`src/rtl/mosby_pkg.sv`:
```
// Shared types and constants for the interrupt sequencer: state/source enums,
// vector addresses, push byte selects and the registered control bundle.
package mosby_pkg;

   localparam int unsigned ADDR_W = 16;
   localparam int unsigned SEL_W  = 2;

   typedef enum logic [2:0] {
      ST_RESET_VL,
      ST_RESET_VH,
      ST_IDLE,
      ST_PUSH_PCH,
      ST_PUSH_PCL,
      ST_PUSH_P,
      ST_VEC_L,
      ST_VEC_H
   } seq_state_e;

   typedef enum logic [1:0] {
      SRC_RESET,
      SRC_NMI,
      SRC_BRK,
      SRC_IRQ
   } int_src_e;

   localparam logic [ADDR_W-1:0] VEC_NMI   = 16'hFFFA;
   localparam logic [ADDR_W-1:0] VEC_RESET = 16'hFFFC;
   localparam logic [ADDR_W-1:0] VEC_IRQ   = 16'hFFFE;

   // P_BRK tells the data path to insert B=1 into the pushed status byte
   localparam logic [SEL_W-1:0] PUSH_SEL_PCH   = 2'd0;
   localparam logic [SEL_W-1:0] PUSH_SEL_PCL   = 2'd1;
   localparam logic [SEL_W-1:0] PUSH_SEL_P     = 2'd2;
   localparam logic [SEL_W-1:0] PUSH_SEL_P_BRK = 2'd3;

   typedef struct packed {
      logic              flush;
      logic              normal;
      logic              busy;
      logic              push_en;
      logic [SEL_W-1:0]  push_sel;
      logic [ADDR_W-1:0] vec_addr;
      logic              vec_rd;
      logic              load_pcl;
      logic              load_pch;
      logic              set_i;
   } seq_ctl_t;

   localparam seq_ctl_t CTL_RESET = '{
      flush:    1'b1,
      normal:   1'b0,
      busy:     1'b1,
      push_en:  1'b0,
      push_sel: PUSH_SEL_PCH,
      vec_addr: 16'h0000,
      vec_rd:   1'b0,
      load_pcl: 1'b0,
      load_pch: 1'b0,
      set_i:    1'b0
   };

   // Low vector byte address for a service source; the high byte is +1
   function automatic logic [ADDR_W-1:0] vec_base(input int_src_e src);
      logic [ADDR_W-1:0] v;
      case (src)
         SRC_NMI:   v = VEC_NMI;
         SRC_RESET: v = VEC_RESET;
         default:   v = VEC_IRQ;
      endcase
      return v;
   endfunction

endpackage

```
`src/rtl/nmi_edge_detect.sv`:
```
// Two-flop synchronizer on nmi_n plus a registered one-cycle falling-edge pulse.
module nmi_edge_detect (
   input  logic clk_2,
   input  logic rst,
   input  logic nmi_n,
   output logic fall
);

   logic meta_q;
   logic sync_q;
   logic hist_q;

   // History resets high so a low nmi_n at reset release still reads as an edge
   always_ff @(posedge clk_2 or negedge rst) begin
      if (!rst) begin
         meta_q <= 1'b1;
         sync_q <= 1'b1;
         hist_q <= 1'b1;
         fall   <= 1'b0;
      end else begin
         meta_q <= nmi_n;
         sync_q <= meta_q;
         hist_q <= sync_q;
         fall   <= hist_q & ~sync_q;
      end
   end

endmodule

```
`src/rtl/interrupt_sequencer.sv`:
```
// Reset/NMI/BRK/IRQ service sequencer: pushes PC and P, fetches the vector.
// NMI handling is present only when NMI_SEQ_EN is defined.
module interrupt_sequencer
   import mosby_pkg::*;
(
   input  logic                clk_2,
   input  logic                rst,
   input  logic                nmi_n,
   input  logic                irq_n,
   input  logic                brk_req,
   input  logic                i_flag,
   input  logic                instr_boundary,
   output logic                flush,
   output logic                normal,
   output logic                push_en,
   output logic [SEL_W-1:0]    push_sel,
   output logic [ADDR_W-1:0]   vec_addr,
   output logic                vec_rd,
   output logic                load_pcl,
   output logic                load_pch,
   output logic                set_i,
   output logic                busy
);

   seq_state_e state_q;
   seq_state_e state_nx;
   int_src_e   src_q;
   int_src_e   src_nx;
   seq_ctl_t   ctl_q;
   seq_ctl_t   ctl_nx;

   logic boot_q;
   logic brk_pend_q;
   logic nmi_pend;
   logic irq_act;
   logic brk_any;
   logic accept;

`ifdef NMI_SEQ_EN
   logic nmi_fall;
   logic nmi_pend_q;

   nmi_edge_detect u_nmi_edge (
      .clk_2 (clk_2),
      .rst   (rst),
      .nmi_n (nmi_n),
      .fall  (nmi_fall)
   );

   // A new edge while already pending merges into the single pending request
   always_ff @(posedge clk_2 or negedge rst) begin
      if (!rst) begin
         nmi_pend_q <= 1'b0;
      end else if (nmi_fall) begin
         nmi_pend_q <= 1'b1;
      end else if (accept && (src_nx == SRC_NMI)) begin
         nmi_pend_q <= 1'b0;
      end
   end

   assign nmi_pend = nmi_pend_q;
`else
   logic unused_nmi_n;
   assign unused_nmi_n = nmi_n;
   assign nmi_pend     = 1'b0;
`endif

   assign irq_act = !irq_n && !i_flag;
   assign brk_any = brk_req || brk_pend_q;
   assign accept  = (state_q == ST_IDLE) && instr_boundary && (nmi_pend || brk_any || irq_act);

   // Next state and latched source
   always_comb begin
      state_nx = state_q;
      src_nx   = src_q;
      case (state_q)
         ST_RESET_VL: state_nx = boot_q ? ST_RESET_VL : ST_RESET_VH;
         ST_RESET_VH: state_nx = ST_IDLE;
         ST_IDLE: begin
            if (accept) begin
               state_nx = ST_PUSH_PCH;
               if (nmi_pend) begin
                  src_nx = SRC_NMI;
               end else if (brk_any) begin
                  src_nx = SRC_BRK;
               end else begin
                  src_nx = SRC_IRQ;
               end
            end
         end
         ST_PUSH_PCH: state_nx = ST_PUSH_PCL;
         ST_PUSH_PCL: state_nx = ST_PUSH_P;
         ST_PUSH_P:   state_nx = ST_VEC_L;
         ST_VEC_L:    state_nx = ST_VEC_H;
         ST_VEC_H:    state_nx = ST_IDLE;
         default:     state_nx = ST_RESET_VL;
      endcase
   end

   // Control decode of the upcoming state, so registered outputs line up with it
   always_comb begin
      ctl_nx          = CTL_RESET;
      ctl_nx.push_sel = PUSH_SEL_PCH;
      case (state_nx)
         ST_IDLE: begin
            ctl_nx.flush  = 1'b0;
            ctl_nx.normal = 1'b1;
            ctl_nx.busy   = 1'b0;
         end
         ST_PUSH_PCH: begin
            ctl_nx.push_en  = 1'b1;
            ctl_nx.push_sel = PUSH_SEL_PCH;
         end
         ST_PUSH_PCL: begin
            ctl_nx.push_en  = 1'b1;
            ctl_nx.push_sel = PUSH_SEL_PCL;
         end
         ST_PUSH_P: begin
            ctl_nx.push_en  = 1'b1;
            ctl_nx.push_sel = (src_nx == SRC_BRK) ? PUSH_SEL_P_BRK : PUSH_SEL_P;
         end
         ST_VEC_L: begin
            ctl_nx.vec_addr = vec_base(src_nx);
            ctl_nx.vec_rd   = 1'b1;
            ctl_nx.load_pcl = 1'b1;
         end
         ST_VEC_H: begin
            ctl_nx.vec_addr = vec_base(src_nx) + 16'd1;
            ctl_nx.vec_rd   = 1'b1;
            ctl_nx.load_pch = 1'b1;
            ctl_nx.set_i    = 1'b1;
         end
         ST_RESET_VL: begin
            ctl_nx.vec_addr = VEC_RESET;
            ctl_nx.vec_rd   = 1'b1;
            ctl_nx.load_pcl = 1'b1;
         end
         ST_RESET_VH: begin
            ctl_nx.vec_addr = VEC_RESET + 16'd1;
            ctl_nx.vec_rd   = 1'b1;
            ctl_nx.load_pch = 1'b1;
            ctl_nx.set_i    = 1'b1;
         end
         default: ctl_nx = CTL_RESET;
      endcase
   end

   // boot_q holds RESET_VL one extra clock so its vector fetch is visible after release
   always_ff @(posedge clk_2 or negedge rst) begin
      if (!rst) begin
         state_q    <= ST_RESET_VL;
         src_q      <= SRC_RESET;
         boot_q     <= 1'b1;
         brk_pend_q <= 1'b0;
         ctl_q      <= CTL_RESET;
      end else begin
         state_q <= state_nx;
         src_q   <= src_nx;
         boot_q  <= 1'b0;
         ctl_q   <= ctl_nx;
         if (accept) begin
            brk_pend_q <= 1'b0;
         end else if (brk_req) begin
            brk_pend_q <= 1'b1;
         end
      end
   end

   assign flush    = ctl_q.flush;
   assign normal   = ctl_q.normal;
   assign busy     = ctl_q.busy;
   assign push_en  = ctl_q.push_en;
   assign push_sel = ctl_q.push_sel;
   assign vec_addr = ctl_q.vec_addr;
   assign vec_rd   = ctl_q.vec_rd;
   assign load_pcl = ctl_q.load_pcl;
   assign load_pch = ctl_q.load_pch;
   assign set_i    = ctl_q.set_i;

endmodule

```
`config.mk`:
```
export PLATFORM = ihp-sg13g2
export DESIGN_NAME = interrupt_sequencer
export DESIGN_NICKNAME = d
export VERILOG_FILES = /design/src/rtl/mosby_pkg.sv /design/src/rtl/nmi_edge_detect.sv /design/src/rtl/interrupt_sequencer.sv
export SDC_FILE = /design/constraint.sdc
export NUM_CORES = 1
export LEC_CHECK = 0
export ABC_CLOCK_PERIOD_IN_PS = 1300
export BUFFER_PORTS_ARGS = -buffer_cell sg13g2_buf_4
export CAP_MARGIN = 20
export CORE_AREA = 25 25 88 91
export CTS_BUF_LIST = sg13g2_buf_2 sg13g2_buf_4 sg13g2_buf_8
export DETAILED_ROUTE_END_ITERATION = 6
export DIE_AREA = 0 0 113 116
export HOLD_SLACK_MARGIN = 0.15
export PLACE_DENSITY = 0.65
export SYNTH_ARGS = -nofsm -noshare
export SYNTH_HDL_FRONTEND = slang
export SYNTH_SLANG_ARGS = --single-unit
```
`constraint.sdc`:
```
create_clock -name clk_2 -period 1.3 [get_ports clk_2]
set_input_delay 0.065 -clock clk_2 [delete_from_list [all_inputs] [get_ports clk_2]]
set_output_delay 0.065 -clock clk_2 [all_outputs]
set_load 0.05 [all_outputs]
```
==> results of run 1 <==
-- cells in the mapped netlist --
cell / n / share of area (%)
sg13g2_or2_2: 1 / 0.75
sg13g2_nand2b_1: 5 / 3.1
sg13g2_or2_1: 2 / 1.3
sg13g2_nor2_1: 6 / 3.0
sg13g2_buf_1: 17 / 8.5
sg13g2_xnor2_1: 1 / 1.0
sg13g2_dfrbpq_1: 17 / 57
sg13g2_inv_1: 5 / 1.9
sg13g2_nor3_1: 1 / 0.63
sg13g2_nand3_1: 2 / 1.3
sg13g2_buf_8: 1 / 1.6
sg13g2_tiehi: 1 / 0.50
sg13g2_and3_1: 1 / 0.88
sg13g2_a21o_2: 1 / 1.0
sg13g2_nand2_1: 6 / 3.0
sg13g2_and2_1: 3 / 1.9
sg13g2_nand3b_1: 1 / 0.88
sg13g2_nor2_2: 1 / 0.75
sg13g2_o21ai_1: 5 / 3.1
sg13g2_buf_16: 1 / 3.1
sg13g2_a21oi_1: 7 / 4.4
-- kinds of logic (layout without fill, tap and decap cells) --
logic type / Yosys count / after routing / share of synthesized area [%]
AO/OA/AOI/OAI: 13 / 13 / 8.51
XOR/XNOR: 1 / 1 / 1.00
buffers and inverters: 24 / 52 / 15.1
flip-flops: 17 / 17 / 57.4
other: 1 / 1 / 0.501
AND/OR/NAND/NOR: 29 / 29 / 17.4
-- layout by cell type (no fill, tap or decap), drive strengths merged --
cell	count
inv	8
and3	1
and2	3
nand2b	5
xnor2	1
tiehi	1
o21ai	5
nand2	6
or2	3
dlygate4sd3	2
nand3	2
dfrbpq	17
a21o	1
nor3	1
nand3b	1
buf	42
a21oi	7
nor2	7
-- sequential cells by signal (all words and copies together) (netlist names) --
signal and count:
vec_addr 4, state_q 3, push_sel 2, src_q 2
boot_q 1, brk_pend_q 1, busy 1, load_pcl 1
normal 1, push_en 1
-- worst paths after layout --
kind / startpoint / to / slack (ps) / depth (start not counted)
setup / recovery: brk_req / vec_addr[1] / 410 / 6
hold reg to reg: state_q[0] / vec_addr[0] / 290 / 1
max in group asynchronous: rst / vec_addr[0] / 580 / 3
min in group asynchronous: rst / src_q[0] / 430 / 2
setup reg to reg: state_q[0] / push_sel[0] / 440 / 5
hold / removal: instr_boundary / brk_pend_q / 200 / 3
-- power by group through the flow --
stage / logic [uW] / clock network (uW) / registers [uW]
global placement: 1360 / 0 / 1070
CTS: 1380 / 203 / 1060
floorplan: 829 / 0 / 1240
global route: 1460 / 224 / 1080
detailed placement: 1370 / 0 / 1070
finish: 1350 / 197 / 1060
-- repair_timing --
| action | in CTS | in global routing |
|---|---|---|
| setup buffers | 0 | 0 |
| hold buffers | 2 | 0 |
| endpoints found under the hold margin | 2 | 0 |
-- critical path, stage by stage --
cell	delay, ps
sg13g2_dlygate4sd3_1	360
sg13g2_buf_4	80
sg13g2_nor2_1	100
sg13g2_nand2b_1	130
sg13g2_a21oi_1	140
sg13g2_a21oi_1	90
-- final cells by class --
type                            count  area share, %
Sequential cell                    17           45.1
Timing Repair Buffer               39           28.6
Multi-Input combinational cell     43           21.1
Clock buffer                        5           2.46
Inverter                            5           1.47
Clock inverter                      3          0.884
Tie cell                            1          0.393
-- per-layer routing --
metal	share of wire [%]	wire (um)	global-route usage [%]	vias to the layer above
Metal4	0.45	12	0	0
Metal5	0	0	0	-
Metal3	50	1320	5.01	6
Metal2	50	1310	6.72	246
Metal1	-	-	-	318
-- through the flow --
step / total power, uW / util, % / setup slack, ps
global placement: 2430 / 43.7 / 450
detailed placement: 2450 / 43.7 / 454
CTS: 2650 / 46.1 / 401
floorplan: 2070 / - / 450
global route: 2760 / 46.1 / 325
finish: 2610 / 46.1 / 410
==> out/results.md, run 1 <==
STA
* maximum clock rate: 1120 MHz
* Rel. slew slack: 91.0%
* pins over their fanout limit: 0
* summed negative setup slack over all endpoints: 0 ps
* final number of max-transition violations: 0
* post-layout minimum cycle time: 890 ps
* worst hold margin: 204 ps
* post-route clock skew: 7.52 ps
* number of setup violations in the final report: 0
* RSZ-0062 raised after global routing: false
* period utilization: 68.4%
* final hold vios: 0
* slew at the pin closest to its max-slew limit: 226 ps

Power and ir drop
* power share of the clock group: 7.5%
* part of the total power dissipated in sequential elements: 40.6%
* internal power contribution: 1550 uW
* power density of the placed cells: 1420 nW/um^2
* switching share of power: 40.7%
* switching pwr: 1060 uW
* worst supply voltage drop on vdd: 4850 uV
* total leakage power: 0.148 uW
* combinational fraction of design power: 51.8%

Floorplan
* total die area: 13100 sq um
* core box area: 4010 sq um
* FP Rows: 17
* die span in x: 113 um
* Taps Inserted: 0
* initial core utilization: 36.2%
* Die Y-Extent: 116 um
* IO Pins: 33

Finish
* ant diodes: 0
* Post-Layout Inst Area: 1850 sq um
* Post-layout nets: 119
* Area Overhead vs Synth: 27.4%
* non-filler instance count after layout: 113
* proportion of layout cells with a drive suffix above 1: 35.4%
* FF/Latch Area: 833 sq um
* fill cell instance count of the final layout: 246
* multi-input logic area: 390 sq um

Worst setup path
* crit path kind: input pin to register
* data required time of the critical path: 1370 ps
* Crit Path Max Fanout: 4
* capturing element type of the critical path: register
* worst path arrival time: 960 ps
* kind of start point of the critical path: input pin

CTS
* buffer cell driving the clock tree root: sg13g2_buf_2
* Clk pin slew, worst setup/hold paths: 60 ps
* H-Tree Level Count: 2
* CTS Buf Count: 5
* clock tree from TritonCTS: built
* clock latency on the worst-skew pair: 180 ps
* maximum root-to-sink buffer count: 2
* Clock Sink Count: 17
* Resize count post-CTS: 0

Logic synthesis
* Seq/Total Area, Yosys: 57.4%
* synthesized flop and latch total: 17
* cell count after synthesis: 85
* number of distinct standard cells referenced by the synthesized netlist: 21
* combined area of all synthesized cells: 1450 sq um
* syn_nets: 92
* Yosys Warn Count: 1
* per-instance average area after synthesis: 17.1 sq um

Global route
* number of global-route vias before repair: 612
* pin count of the biggest net entering global routing: 9
* global-route usage over all layers: 2.90%
* number of antenna violations at the first check in global routing: 0
* Overflow after GRT: 0
* wire length of the first global-routing pass: 4050 um

Drt
* overall via count from detail_route: 570
* router iterations before antenna repair: 4
* Routed WL per cell: 23.4 um
* detailed router's first-iteration violation count: 32
* Final ANT Viol Nets: 0
* Residual DRC: 0
* WL final: 2650 um
* detail-routed via count per cell: 5.04

Job
* number of violations of the max-capacitance limit: 0

Hold path
* worst min path class: input pin to register

Place
* number of cells after detailed placement: 103
* Area after DPL: 1750 sq um
* port bufs: 31
* global placement routability congestion: 0.594
* HPWL after detailed placement: 2210 um

Outcome
* result of the run: complete, no violations

No activity file was read; power rests on OpenSTA's default activity.
==> inputs of run 2 (changes only) <==
--- a/config.mk
+++ b/config.mk
@@ -5,7 +5,8 @@
 export SDC_FILE = /design/constraint.sdc
 export NUM_CORES = 1
 export LEC_CHECK = 0
-export ABC_CLOCK_PERIOD_IN_PS = 1300
+export ABC_AREA = 1
+export ABC_CLOCK_PERIOD_IN_PS = 900
 export BUFFER_PORTS_ARGS = -buffer_cell sg13g2_buf_4
 export CAP_MARGIN = 20
 export CORE_AREA = 25 25 88 91
@@ -13,7 +14,7 @@
 export DETAILED_ROUTE_END_ITERATION = 6
 export DIE_AREA = 0 0 113 116
 export HOLD_SLACK_MARGIN = 0.15
-export PLACE_DENSITY = 0.65
+export PLACE_DENSITY = 0.64
 export SYNTH_ARGS = -nofsm -noshare
 export SYNTH_HDL_FRONTEND = slang
 export SYNTH_SLANG_ARGS = --single-unit
==> constraint.sdc (replaced) <==
create_clock -name clk_2 -period 0.9 [get_ports clk_2]
set_input_delay 0.045 -clock clk_2 [delete_from_list [all_inputs] [get_ports clk_2]]
set_output_delay 0.045 -clock clk_2 [all_outputs]
set_load 0.05 [all_outputs]
==> run 2 against run 1 <==
Against the previous run:
- first-iteration DRC count up 6.3%
- combinational power up 41%
- flip-flop and latch count unchanged
- clock power up 42%
- non-clock buffer count down 2
- final cell count down 1.8%
- sequential share of layout area down 0.33 points
- wire length down 5.0%
- cell area up 1.2%
- power up 44%
- worst setup slack worse by 360 ps
- highest routed layer unchanged
==> out/results.md, run 2 <==
Logic synthesis
* Yosys Warn Count: 1, unchanged
* simple-gate share of the synthesized area: 25.4%, +8.0 points
* Compound-Gate Fraction of Synth Area: 1.30%, -7.2 points
* combined area of all synthesized cells: 1390 sq um, -3.9%
* fraction of synthesized area in multiplexers: 0%, unchanged
* per-instance average area after synthesis: 17.0 sq um, -0.36%
* syn_nets: 89, -3.3%
* Seq/Total Area, Yosys: 59.8%, +2.3 points
* cell count after synthesis: 82, -3.5%
* post-synthesis cell type with the largest combined area: sg13g2_dfrbpq_1
* Synth top cells by count: sg13g2_dfrbpq_1 (17), sg13g2_buf_1 (16), sg13g2_nand2_2 (9)
* synthesized flop and latch total: 17, unchanged
* number of distinct standard cells referenced by the synthesized netlist: 20, -4.8%
* Yosys top cell area share: 59.8%, +2.3 points
* cell with the most instances after synthesis: sg13g2_dfrbpq_1
* leading cell types by total area after synthesis: sg13g2_dfrbpq_1 (60%), sg13g2_buf_1 (8.3%), sg13g2_nand2_2 (7.0%)
* post-synthesis share of cell area spent on xor and xnor gates: 0%, -1.0 points
* main combinational cell family by area after synthesis: simple AND/OR/NAND/NOR gates
* dominant synthesized flop cell: sg13g2_dfrbpq_1

Drt
* detailed router's first-iteration violation count: 34, +6.3%
* WL final: 2510 um, -5.0%
* Residual DRC: 0, unchanged
* router iterations before antenna repair: 2, -2
* Final ANT Viol Nets: 0, unchanged
* Routed WL per cell: 22.6 um, -3.3%
* overall via count from detail_route: 559, -1.9%
* detail-routed via count per cell: 5.04, -0.16%

Worst setup path
* Crit Path Max Fanout: 5, +1
* data required time of the critical path: 970 ps, -400 ps
* Crit Reg-Reg Startpoint: state_q[0]
* cell at the slowest stage of the critical path: sg13g2_dlygate4sd3_1
* most frequent CP cell: sg13g2_nand2_2
* capturing element type of the critical path: register
* worst path arrival time: 920 ps, -40 ps
* kind of start point of the critical path: input pin
* crit path kind: input pin to register
* capture point of the worst reg-to-reg path: busy
* crit-path cells: dlygate4sd3_1 -> buf_4 -> nand2_2 -> nor2_2 -> nand2_2 -> nor2b_2 -> nor2b_1
* r2r setup slk: 80 ps, -360 ps
* number of cells on the worst reg-to-reg path: 6, +1
* maximum cell stage delay along the critical path: 350 ps, about the same

Finish
* Area Overhead vs Synth: 34.1%
* most common cell after layout, fill and taps aside: sg13g2_buf_4
* non-filler instance count after layout: 111, -1.8%
* proportion of layout cells with a drive suffix above 1: 51.4%, +16 points
* ant diodes: 0, unchanged
* Post-Layout Inst Area: 1870 sq um, +1.2%
* commonest non-fill, non-tap cells in the layout: sg13g2_buf_4 (31), sg13g2_dfrbpq_1 (15), sg13g2_inv_1 (11)
* Post-layout nets: 117, -1.7%
* fill cell instance count of the final layout: 230, -6.5%
* number of flip-flops in the largest register: 4, unchanged

Power and ir drop
* total power: 3760 uW, +44%
* power density of the placed cells: 2010 nW/um^2, +42%
* worst supply voltage drop on vdd: 12200 uV, +150%
* total leakage power: 0.149 uW, +1.1%

Outcome
* result of the run: complete, no violations

CTS
* postcts setup bufs: 0, unchanged
* buffer cell driving the clock tree root: sg13g2_buf_2
* maximum root-to-sink buffer count: 2, unchanged
* clock tree from TritonCTS: built
* H-Tree Level Count: 2, unchanged
* Clk pin slew, worst setup/hold paths: 50 ps, about the same
* clock latency on the worst-skew pair: 180 ps, about the same
* Clock Sink Count: 17, unchanged
* CTS Buf Count: 5, unchanged

Floorplan
* initial core utilization: 34.8%, -1.4 points
* FP Rows: 17, unchanged
* Die Y-Extent: 116 um, unchanged
* core box area: 4010 sq um, unchanged
* die span in x: 113 um, unchanged
* total die area: 13100 sq um, unchanged
* IO Pins: 33, unchanged
* Taps Inserted: 0, unchanged

Global route
* number of global-route vias before repair: 569, -7.0%
* global-route usage over all layers: 2.79%, -0.11 points
* pin count of the biggest net entering global routing: 9, unchanged
* Overflow after GRT: 0, unchanged
* number of antenna violations at the first check in global routing: 0, unchanged
* wire length of the first global-routing pass: 3780 um, -6.7%

STA
* maximum clock rate: 1180 MHz
* RSZ-0062 raised after global routing: true
* period utilization: 93.9%
* Rel. slew slack: 92.2%, +1.2 points
* final hold vios: 0, unchanged
* number of setup violations in the final report: 0, unchanged
* slew at the pin closest to its max-slew limit: 195 ps, -30.5 ps
* final number of max-transition violations: 0, unchanged
* summed negative setup slack over all endpoints: 0 ps, unchanged
* post-layout minimum cycle time: 845 ps
* post-route clock skew: 5.14 ps, -2.37 ps
* pins over their fanout limit: 0, unchanged

Place
* global placement routability congestion: 0.566, -4.7%
* HPWL after detailed placement: 2090 um, -5.7%
* Area after DPL: 1750 sq um, -0.21%
* port bufs: 31, unchanged
* number of cells after detailed placement: 100, -2.9%

Job
* number of violations of the max-capacitance limit: 0, unchanged

Hold path
* Hold Crit Depth: 5, +2
* startpoint of the lowest-slack hold path: brk_req
* endpoint with the worst hold slack: src_q[0]
* worst min path class: input pin to register

## run 2: cell families after synthesis
family	Yosys count
AND/OR/NAND/NOR	36
other	1
AO/OA/AOI/OAI	2
flip-flops	17
buffers and inverters	26
## run 2: worst max-delay path: cells and delay by family
family,cells,cell delay [ps]
buffers and inverters,2,440
AND/OR/NAND/NOR,5,430
## run 2: report_power, final
group | switching [uW] | internal [uW]
Combinational | 1220 | 681
Clock | 159 | 120
Sequential | 143 | 1440
Total | 1520 | 2240
## run 2: final cells by class
cell class | instances | area, sq um | area share [%]
Clock buffer | 5 | 45.4 | 2.43
Timing Repair Buffer | 37 | 523 | 28.0
Sequential cell | 17 | 836 | 44.8
Clock inverter | 3 | 16.3 | 0.874
Inverter | 10 | 65.3 | 3.50
Tie cell | 1 | 7.26 | 0.388
Multi-Input combinational cell | 38 | 376 | 20.1
## run 2: per-layer routing
layer | wire (um) | GRT usage (%)
Metal2 | 1150 | 6.15
Metal3 | 1350 | 5.07
Metal4 | 15 | 0
Metal5 | 0 | 0
## run 2: stage by stage
step	hold WS [ps]	worst slack (ps)	util [%]
after floorplan	142	130	-
after global placement	248	50.2	43.6
after detailed placement	249	43.1	43.6
after CTS	150	16.4	46.4
after global routing	165	-2.86	46.6
final	152	55.3	46.6
## run 2: worst max path at each step
stage	start	endpoint	slack [ps]	cells past startpoint
after floorplan	state_q[1]	busy	130	5
after global placement	state_q[1]	busy	50	5
after detailed placement	state_q[1]	busy	40	5
after CTS	state_q[1]	busy	20	5
after global routing	state_q[2]	push_sel[0]	-3	7
final	instr_boundary	busy	60	7
## run 2: timing repair
item | 4_1_cts | 5_1_grt
hold buffers | 3 | 0
hold endpoints to repair | 5 | 0
setup endpoints to repair | 0 | 15
resized for setup | 0 | 4
